===== src/rtl/branch_sequencer.sv =====
// Program-counter sequencer with a two-state fetch/operand FSM for conditional jumps.
// A jump instruction moves to OPER; the operand byte is then either loaded into pc or skipped.
module branch_sequencer (
    input  logic       clk,
    input  logic       rst,
    input  logic       en,
    input  logic [7:0] flg_in,
    input  logic       flg_we,
    input  logic       jmp_req,
    input  logic [2:0] cond,
    input  logic       cond_inv,
    input  logic [7:0] imm,
    output logic [7:0] pc,
    output logic [7:0] flags,
    output logic       taken,
    output logic       busy
);

    typedef enum logic {
        ST_RUN  = 1'b0,
        ST_OPER = 1'b1
    } state_t;

    state_t     r_state;
    logic [7:0] r_pc;
    logic [7:0] r_flags;
    logic       r_taken;
    logic       r_busy;
    logic [2:0] r_cond;
    logic       r_cond_inv;

    logic [7:0] w_pc_inc;
    logic       w_hit;

    assign w_pc_inc = r_pc + 8'd1;
    // Evaluated against the registered flags, so a same-edge flag write is not seen.
    assign w_hit    = r_flags[r_cond] ^ r_cond_inv;

    always_ff @(posedge clk) begin
        if (rst) begin
            r_state    <= ST_RUN;
            r_pc       <= 8'h00;
            r_flags    <= 8'h40;
            r_taken    <= 1'b0;
            r_busy     <= 1'b0;
            r_cond     <= 3'd0;
            r_cond_inv <= 1'b0;
        end else begin
            // Bit6 is the "always" flag and bit7 the "never" flag.
            if (flg_we) begin
                r_flags <= {1'b0, 1'b1, flg_in[5:0]};
            end
            r_taken <= 1'b0;
            if (en) begin
                case (r_state)
                    ST_RUN: begin
                        r_pc <= w_pc_inc;
                        if (jmp_req) begin
                            r_cond     <= cond;
                            r_cond_inv <= cond_inv;
                            r_state    <= ST_OPER;
                            r_busy     <= 1'b1;
                        end
                    end
                    ST_OPER: begin
                        if (w_hit) begin
                            r_pc    <= imm;
                            r_taken <= 1'b1;
                        end else begin
                            r_pc <= w_pc_inc;
                        end
                        r_state <= ST_RUN;
                        r_busy  <= 1'b0;
                    end
                    default: begin
                        r_state <= ST_RUN;
                        r_busy  <= 1'b0;
                    end
                endcase
            end
        end
    end

    assign pc    = r_pc;
    assign flags = r_flags;
    assign taken = r_taken;
    assign busy  = r_busy;

endmodule

===== config.mk =====
export PLATFORM = asap7
export DESIGN_NAME = branch_sequencer
export DESIGN_NICKNAME = d
export VERILOG_FILES = /design/src/rtl/branch_sequencer.sv
export SDC_FILE = /design/constraint.sdc
export NUM_CORES = 1
export LEC_CHECK = 0
export BUFFER_PORTS_ARGS = -buffer_cell BUFx2_ASAP7_75t_R
export CAP_MARGIN = 10
export CORE_MARGIN = 1
export CORE_UTILIZATION = 40
export CORNER = TC
export DETAILED_ROUTE_END_ITERATION = 7
export PLACE_DENSITY = 0.68
export RECOVER_POWER = 50
export REMOVE_ABC_BUFFERS = 1
export SLEW_MARGIN = 20
export SYNTH_ARGS = -nofsm -noshare
export SYNTH_HDL_FRONTEND = slang
export SYNTH_SLANG_ARGS = --single-unit
export TNS_END_PERCENT = 50

===== constraint.sdc =====
# times in ps, capacitances in fF
create_clock -name clk -period 246 [get_ports clk]
set_input_delay 12.3 -clock clk [delete_from_list [all_inputs] [get_ports clk]]
set_output_delay 12.3 -clock clk [all_outputs]
set_load 2 [all_outputs]

# [After elaboration in Yosys (flattened, before gate mapping)]
# Index checks and enable logic that the tools add are counted.
[word_totals] in_bits=25 ff_bits=21 elab_cells=25
[op_classes] add_sub_neg=1 n_reduce_logical=3 mux=9 n_bitwise=3 order_cmp=1 eq_ne=1
[op_table] op="$pmux W8 S2" n=1
[op_table] op="$add A8 B1 Y8 const B" n=1
[op_table] op="$mux W8" n=1
[op_table] op="$lt A3 B4 Y1 const B" n=1
[op_table] op="$mux W1" n=4
[op_table] op="$pmux W1 S2" n=2
[op_table] op="$bmux W1 S3" n=1
[op_table] op="$reduce_and A3 Y1" n=1
[op_table] op="$reduce_or A3 Y1" n=1
[op_table] op="$ne A2 B2 Y1 const B" n=1
[op_table] op="$not A1 Y1" n=2
[op_table] op="$reduce_and A2 Y1" n=1
[op_table] op="$xor A1 B1 Y1" n=1

# [Depth between registers and ports, before layout]
# Gate-level depths: netlist of the first run.
[logic_depth] ltp_word=5 mapped_depth=6 mapped_depth_nobuf=6

# [Worst setup path before layout of the first run]
# No wires, ideal clock.
[synth_timing] path_kind="reg2reg" start="reg r_pc[1], in the netlist pc[1]" end="reg r_pc[6], in the netlist pc[6]" stages_incl_launch_ff=7 arrival_time_ps=228.6 synth_period_minus_slack_ps=248.9 slack_ps=-2.9 setup_time_ps=20.3 t_required_ps=225.7 path_cell_list="DFFHQNx1 -> OR4x1 -> NOR2x1 -> AND2x2 -> AND4x1 -> OA211x2 -> AO221x2"
[synth_via] elab_chain_len=3
[synth_lines] item="from (decl)" line="25" text="logic [7:0] r_pc;"
[synth_lines] item="from (signal assigned)" line="57" text="r_pc <= w_pc_inc;"
[synth_lines] item="from (signal assigned)" line="67" text="r_pc <= imm;"
[synth_lines] item="from (signal assigned)" line="70" text="r_pc <= w_pc_inc;"
[synth_lines] item="$add A8 B1 Y8 *" line="35" text="assign w_pc_inc = r_pc + 8'd1;"
[synth_lines] item="$mux W8" line="66" text="if (w_hit) begin"
[synth_lines] item="$pmux W8 S2 *" line="55" text="case (r_state)"
# Mark *: on every way between the ends. The rest lies on a longest branch, timed or not.
# A chain may end at the register's enable or synchronous reset.

# [Final worst setup path of the first run]
[layout_timing] start="reg r_cond[1]" end="reg r_pc[3], in the netlist pc[3]"
[layout_via] elab_chain_len=5
[layout_lines] item="from (decl)" line="29" text="logic [2:0] r_cond;"
[layout_lines] item="from (signal assigned)" line="59" text="r_cond <= cond;"
[layout_lines] item="$bmux W1 S3" line="37" text="assign w_hit = r_flags[r_cond] ^ r_cond_inv;"
[layout_lines] item="$mux W1 (not written as such)" line="37"
[layout_lines] item="$xor A1 B1 Y1" line="37"
[layout_lines] item="$mux W8" line="66"
[layout_lines] item="$pmux W8 S2" line="55"
# Every way passes these cells. The select of a mux whose other input is x is not followed.

==> results.sh, run 1 <==
export IMPL_root_buffer="BUFx2_ASAP7_75t_R"
export IMPL_path_max_fanout=9
export IMPL_viasPerCell=5.98
export IMPL_design_area_um2=24.0
export IMPL_clock_tree_htree_level_count=1
export IMPL_critPathCaptureType="register"
export IMPL_totalPowerFinal_mw=0.243
export IMPL_timing_final_hold_violations=0
export IMPL_placement_cell_area_um2=22.2
export IMPL_clock_path_buffers=2
export IMPL_clock_sink_count=21
export IMPL_placementRows=24
export IMPL_first_global_vias=1601
export IMPL_m4WireLength_um=25
export IMPL_timing_reg2reg_worst_path_depth=6
export IMPL_rrSetupSlack_ps=-15
export IMPL_synth_area_top_cells="DFFHQNx1_ASAP7_75t_R 34%, OA211x2_ASAP7_75t_R 11%, INVx1_ASAP7_75t_R 6.5%"
export IMPL_via_count=1549
export IMPL_fp_dieArea_um2=76.0
export IMPL_whs_endpoint="pc[0]"
export IMPL_cellInternalPower_mw=0.173
export IMPL_gr_total_overflow=0
export IMPL_slew_viol_final=0
export IMPL_clk_latency_ps=49
export IMPL_max_slew_margin=0.667
export IMPL_routedWlPerCell_um=1.48
export IMPL_rr_endpoint="pc[3]"
export IMPL_tritoncts="done"
export IMPL_grt_setup_unrepaired="yes"
export IMPL_grt_start_max_net_pins=26
export IMPL_synth_most_common_cell="INVx1_ASAP7_75t_R"
export IMPL_ys_seq_elements=21
export IMPL_post_synth_instance_area_um2=18.1
export IMPL_worstReg2RegStart="r_cond[1]"
export IMPL_core_um2=43.0
export IMPL_grt_first_pass_wirelength_um=641
export IMPL_actual_transition_at_the_worst_max_transition_pin_ps=106
export IMPL_drtIter0Drc=54
export IMPL_arrival_time_at_the_worst_endpoint_ps=298
export IMPL_required_arrival_time_at_the_worst_endpoint_ps=282
export IMPL_floorplan_initialDensity=0.420
export IMPL_port_buf_inserts=38
export IMPL_drc_violations_left=0
export IMPL_post_route_cells_drive_above_1_share=0.507
export IMPL_areaGrowthSynthToFinish_pct=32.9
export IMPL_min_delay_path_class="input pin to register"
export IMPL_power_static_leakage_nw=21.1
export IMPL_wire_length_the_detailed_router_placed_on_m2_um=142
export IMPL_drv_max_cap_violation_count=0
export IMPL_wl_m3_um=182
export IMPL_fmax_ghz=3.83
export IMPL_worstSetupPathType="register to register"
export IMPL_power_switching_mw=0.0704
export IMPL_flip_flop_cell_with_the_highest_count_after_synthesis="DFFHQNx1_ASAP7_75t_R"
export IMPL_run_status="complete, but fails checks"
export IMPL_worst_setup_hold_path_clk_slew_ps=38
export IMPL_switching_share=0.290
export IMPL_post_route_min_period_ps=261
export IMPL_p_per_area_nw_per_um2=10100
export IMPL_grt_util_all_layers=0.0641
export IMPL_setup_ws_ps=-15.3
export IMPL_yosysWarnings=1
export IMPL_clock_skew_ps=4.06
export IMPL_worst_hold_path_num_cells=4
export IMPL_postSynthAreaPerCell_um2=0.117
export IMPL_routabilityCongestion=0.478
export IMPL_layout_nets=237
export IMPL_synth_instances=155
export IMPL_finalSetupViolCount=9
export IMPL_dp_hpwl_um=284
export IMPL_min_from="imm[0]"
export IMPL_period_share=1.06
export IMPL_failing_checks="setup timing"
export IMPL_synth_sequential_area_ratio=0.339
export IMPL_holdWs_ps=0.865
export IMPL_antenna_left=0
export IMPL_die_height_um=8.72
export IMPL_synth_common_cells="27 x INVx1_ASAP7_75t_R, 21 x DFFHQNx1_ASAP7_75t_R, 17 x OA211x2_ASAP7_75t_R"
export IMPL_yosys_area_top_type_share=0.339
export IMPL_antenna_cells=0
export IMPL_seq_power_share=0.473
export IMPL_die_width_um=8.72
export IMPL_crit_path_start_kind="register"
export IMPL_power_share_combinational=0.270
export IMPL_top_layer="M5"
export IMPL_postRouteWirelength_um=383
export IMPL_drt_first_pass_iters=4
export IMPL_tritoncts_buffers=3
export IMPL_synth_top_cell_by_area="DFFHQNx1_ASAP7_75t_R"
export IMPL_synth_async_sr_flop_share=0
export IMPL_clock_network_fraction_of_design_power=0.257
export IMPL_ir_worst_vdd_v=0.00260
export IMPL_floorplan_io_pins=43
export IMPL_synth_cell_types=28
## how the worst max path moves through the flow
| stage | to | cells past startpoint | start | slack (ps) |
|---|---|---|---|---|
| floorplan | pc[6] | 6 | pc[1] | -4 |
| global placement | pc[1] | 6 | r_cond[1] | -9 |
| detailed placement | pc[1] | 6 | r_cond[1] | -14 |
| CTS | pc[4] | 6 | r_cond[1] | -13 |
| global route | pc[3] | 6 | r_cond[1] | -21 |
| finish | pc[3] | 6 | r_cond[1] | -15 |
## cells in the final DEF (no fill, tap or decap)
cell type / Yosys / final
BUFx2_ASAP7_75t_R: 10 / 55
INVx1_ASAP7_75t_R: 27 / 28
DFFHQNx1_ASAP7_75t_R: 21 / 21
OA211x2_ASAP7_75t_R: 17 / 17
NOR2x1_ASAP7_75t_R: 11 / 11
NAND2x1_ASAP7_75t_R: 11 / 11
AND3x1_ASAP7_75t_R: 9 / 9
BUFx3_ASAP7_75t_R: 0 / 8
AND2x2_ASAP7_75t_R: 7 / 7
AND4x1_ASAP7_75t_R: 6 / 6
AO221x2_ASAP7_75t_R: 6 / 6
AO21x1_ASAP7_75t_R: 5 / 5
OR3x1_ASAP7_75t_R: 3 / 3
AO21x2_ASAP7_75t_R: 2 / 3
INVx2_ASAP7_75t_R: 3 / 2
OR2x2_ASAP7_75t_R: 2 / 2
OR4x1_ASAP7_75t_R: 2 / 2
AOI211x1_ASAP7_75t_R: 2 / 2
AOI22x1_ASAP7_75t_R: 1 / 1
NAND3x2_ASAP7_75t_R: 0 / 1
NAND2x2_ASAP7_75t_R: 1 / 1
AND5x1_ASAP7_75t_R: 1 / 1
XNOR2x2_ASAP7_75t_R: 1 / 1
AND4x2_ASAP7_75t_R: 1 / 1
AO221x1_ASAP7_75t_R: 1 / 1
OA21x2_ASAP7_75t_R: 1 / 1
NOR3x1_ASAP7_75t_R: 1 / 1
TIEHIx1_ASAP7_75t_R: 1 / 1
TIELOx1_ASAP7_75t_R: 1 / 1
BUFx10_ASAP7_75t_R: 0 / 1
BUFx6f_ASAP7_75t_R: 0 / 1
## registers in the layout, indices dropped and copies added, names as in the netlist
name,flops
busy,1
flags,6
pc,8
r_cond,3
r_cond_inv,1
r_state,1
taken,1
## layer usage
metal  vias to the layer above  track usage
M3                          89        0.134
M7                           -            0
M4                          30       0.0123
M1                         637            -
M6                           0            0
M2                         793        0.125
M5                           0       0.0404
## per-stage QoR
stage,setup slack (ps),setup TNS (ps),instances,utilization
after global routing,-21.0,-162,259,0.558
final,-15.3,-109,259,0.558
after global placement,-9.46,-57.5,239,0.516
after CTS,-12.6,-90.8,259,0.558
after floorplan,-3.91,-16.2,145,-
after detailed placement,-13.8,-93.0,239,0.516
## critical path, cell delays in order (launching register included)
cell                  delay (ps)
DFFHQNx1_ASAP7_75t_R          74
INVx2_ASAP7_75t_R             15
OR3x1_ASAP7_75t_R             32
AO21x2_ASAP7_75t_R            32
AO21x2_ASAP7_75t_R            34
NAND2x2_ASAP7_75t_R           26
AO221x2_ASAP7_75t_R           34
## cell families after synthesis
kind of cell,count (synthesis),synth area share
AOI/OAI and AO/OA,35,0.240
xor gates and xnor gates,1,0.00888
buffers and inverters,40,0.115
DFF,21,0.339
other,2,0.00484
and+or+nand+nor,56,0.292
## timing repair
action                                  CTS  global route
hold buffers                             14             0
gates cloned                              1             0
setup buffers                             1             0
endpoints found under the setup margin    9             9
gates resized for setup                   2             0
pin swaps                                 2             0
hold endpoints to repair                 14             0
## final cells by class
cell class / count / area (um2)
clock buffer: 4 / 0.423
fill: 247 / 19.0
tap: 48 / 1.40
inverter: 30 / 1.34
tie: 2 / 0.0875
multi-input combinational: 93 / 10.0
sequential: 21 / 6.12
timing repair buffer: 61 / 4.64
## power by group through the flow
stage | sequential, mW | clock, mW | combinational (mW)
after CTS | 0.115 | 0.0629 | 0.0659
after global routing | 0.115 | 0.0653 | 0.0688
after floorplan | 0.120 | 0 | 0.0358
after detailed placement | 0.119 | 0 | 0.0604
after global placement | 0.119 | 0 | 0.0592
final | 0.115 | 0.0625 | 0.0656
Power figures use the tool's default switching activity.
==> run 2, diff against run 1 <==
==> constraint.sdc (replaced) <==
# times in ps, capacitances in fF
create_clock -name clk -period 246 [get_ports clk]
set_input_delay 49.2 -clock clk [delete_from_list [all_inputs] [get_ports clk]]
set_output_delay 49.2 -clock clk [all_outputs]
set_load 2 [all_outputs]
==> run 2 against run 1 <==
  * The flow still finishes with violations (setup timing)
  * Routed wire length fell by 2.9%
  * Utilization fell by 1.2 points
  * Final cell count fell by 3.9%
  * Critical path depth did not move
  * Fmax fell by 1.1%
  * Non-clock buffer count fell by 10
  * Combinational power fell by 3.2%
  * Critical path type unchanged
  * Critical endpoint is now pc[4]
  * Highest routed layer unchanged
==> results.sh, run 2 (synthesis gave the netlist of run 1 again) <==
export IMPL_setup_ws_ps=-18.1
export IMPL_power_switching_mw=0.0703
export IMPL_rrSetupSlack_ps=-18
export IMPL_clock_sink_count=21
export IMPL_crit_path_start_kind="register"
export IMPL_clock_skew_ps=5.21
export IMPL_core_um2=43.0
export IMPL_clk_latency_ps=49
export IMPL_routabilityCongestion=0.479
export IMPL_layout_nets=227
export IMPL_floorplan_io_pins=43
export IMPL_clock_tree_htree_level_count=1
export IMPL_ir_worst_vdd_v=0.00408
export IMPL_first_global_vias=1506
export IMPL_largest_register_ff_count=8
export IMPL_placementRows=24
export IMPL_antenna_cells=0
export IMPL_fmax_ghz=3.79
export IMPL_timing_reg2reg_worst_path_depth=6
export IMPL_seq_power_share=0.434
export IMPL_die_width_um=8.72
export IMPL_die_height_um=8.72
export IMPL_arrival_time_at_the_worst_endpoint_ps=311
export IMPL_timing_final_hold_violations=0
export IMPL_grt_util_all_layers=0.0624
export IMPL_post_route_cells_drive_above_1_share=0.483
export IMPL_drc_violations_left=0
export IMPL_power_static_leakage_nw=20.7
export IMPL_drtIter0Drc=51
export IMPL_gr_layer_usage_m3=0.126
export IMPL_dp_hpwl_um=292
export IMPL_totalPowerFinal_mw=0.265
export IMPL_cts_hold_buffers_added=0
export IMPL_whs_endpoint="pc[7]"
export IMPL_failing_checks="setup timing"
export IMPL_post_route_min_period_ps=264
export IMPL_most_common_cell_after_layout_fill_and_taps_aside="BUFx2_ASAP7_75t_R"
export IMPL_switching_share=0.266
export IMPL_root_buffer="BUFx2_ASAP7_75t_R"
export IMPL_areaGrowthSynthToFinish_pct=30.1
export IMPL_clock_network_fraction_of_design_power=0.327
export IMPL_tritoncts="done"
export IMPL_antenna_left=0
export IMPL_worstSetupPathType="register to register"
export IMPL_grt_first_pass_wirelength_um=624
export IMPL_required_arrival_time_at_the_worst_endpoint_ps=293
export IMPL_actual_transition_at_the_worst_max_transition_pin_ps=89.4
export IMPL_worst_hold_path_num_cells=3
export IMPL_drt_first_pass_iters=2
export IMPL_path_max_fanout=5
export IMPL_global_route_usage_m4=0.0214
export IMPL_drv_max_cap_violation_count=0
export IMPL_grt_start_max_net_pins=23
export IMPL_m2_usage=0.119
export IMPL_worstReg2RegStart="r_cond[1]"
export IMPL_mostFrequentLayoutCells="42 x BUFx2_ASAP7_75t_R, 27 x INVx1_ASAP7_75t_R, 21 x DFFHQNx1_ASAP7_75t_R"
export IMPL_p_per_area_nw_per_um2=11300
export IMPL_grt_busiest_layer="M3"
export IMPL_gr_total_overflow=0
export IMPL_min_from="imm[7]"
export IMPL_tritoncts_buffers=3
export IMPL_viasPerCell=6.12
export IMPL_critPathCaptureType="register"
export IMPL_rr_endpoint="pc[4]"
export IMPL_worst_setup_hold_path_clk_slew_ps=41
export IMPL_routedWlPerCell_um=1.49
export IMPL_finalSetupViolCount=7
export IMPL_run_status="complete, but fails checks"
export IMPL_fp_dieArea_um2=76.0
export IMPL_postRouteWirelength_um=372
export IMPL_grt_setup_unrepaired="yes"
export IMPL_max_slew_margin=0.721
export IMPL_port_buf_inserts=38
export IMPL_cellInternalPower_mw=0.194
export IMPL_via_count=1525
export IMPL_min_delay_path_class="input pin to register"
export IMPL_clock_path_buffers=2
export IMPL_floorplan_initialDensity=0.420
export IMPL_final_core_utilization=0.546
export IMPL_slew_viol_final=0
export IMPL_period_share=1.07
export IMPL_power_share_combinational=0.240
[run 2: cell count changes in the layout (fill, tap and decap cells not counted), sizes merged]
cell	before	now
BUF	65	55
[run 2: how the worst max path moves through the flow]
stage / endpoint / from / slack [ps]
floorplan: pc[6] / pc[1] / -4
global route: pc[4] / r_cond[1] / -24
global placement: pc[4] / r_cond[1] / -9
detailed placement: pc[4] / r_cond[1] / -13
CTS: pc[4] / r_cond[1] / -18
finish: pc[4] / r_cond[1] / -18
[run 2: cell type report]
cell class / count / area (um2)
multi-input cells: 93 / 9.99
fillers: 254 / 19.5
well taps: 48 / 1.40
repair buffers: 51 / 3.89
inverters: 30 / 1.36
flip-flops and latches: 21 / 6.12
clock buffers: 4 / 0.656
tie cells: 2 / 0.0875
[run 2: layer usage]
metal	wire [um]	vias to the layer above
M7	0	-
M1	-	617
M3	173	94
M2	128	786
M4	34	28
M6	0	0
M5	36	0
[run 2: power by group through the flow]
| stage | sequential [mW] | clock, mW | combinational, mW |
|---|---|---|---|
| 6_report | 0.115 | 0.0864 | 0.0635 |
| 5_1_grt | 0.115 | 0.0894 | 0.0668 |
| 4_1_cts | 0.115 | 0.0869 | 0.0635 |
| 3_5_place_dp | 0.119 | 0 | 0.0615 |
| 3_3_place_gp | 0.119 | 0 | 0.0605 |
| 2_1_floorplan | 0.120 | 0 | 0.0358 |
[run 2: per-stage QoR]
stage / cell area [um2] / worst slack, ps / hold slack, ps / TNS [ps] / cells
CTS: 23.4 / -17.7 / 18.4 / -92.0 / 248
floorplan: 17.3 / -3.91 / 46.4 / -16.2 / 145
global route: 23.5 / -24.4 / 18.0 / -146 / 249
finish: 23.5 / -18.1 / 19.4 / -90.3 / 249
detailed placement: 22.5 / -12.8 / 70.0 / -86.6 / 242
global placement: 22.5 / -9.26 / 69.3 / -60.0 / 242
[run 2: critical path: stages, from the launching register on]
cell                  delay [ps]
DFFHQNx1_ASAP7_75t_R          71
BUFx3_ASAP7_75t_R             27
AO21x1_ASAP7_75t_R            20
AO21x2_ASAP7_75t_R            31
AO21x2_ASAP7_75t_R            35
OA211x2_ASAP7_75t_R           40
AO221x2_ASAP7_75t_R           36
[run 2: timing repair]
item,in CTS,in global routing
gates cloned,1,0
pin swaps,2,2
gates resized for setup,1,0
setup buffers,1,1
endpoints found under the setup margin,9,9
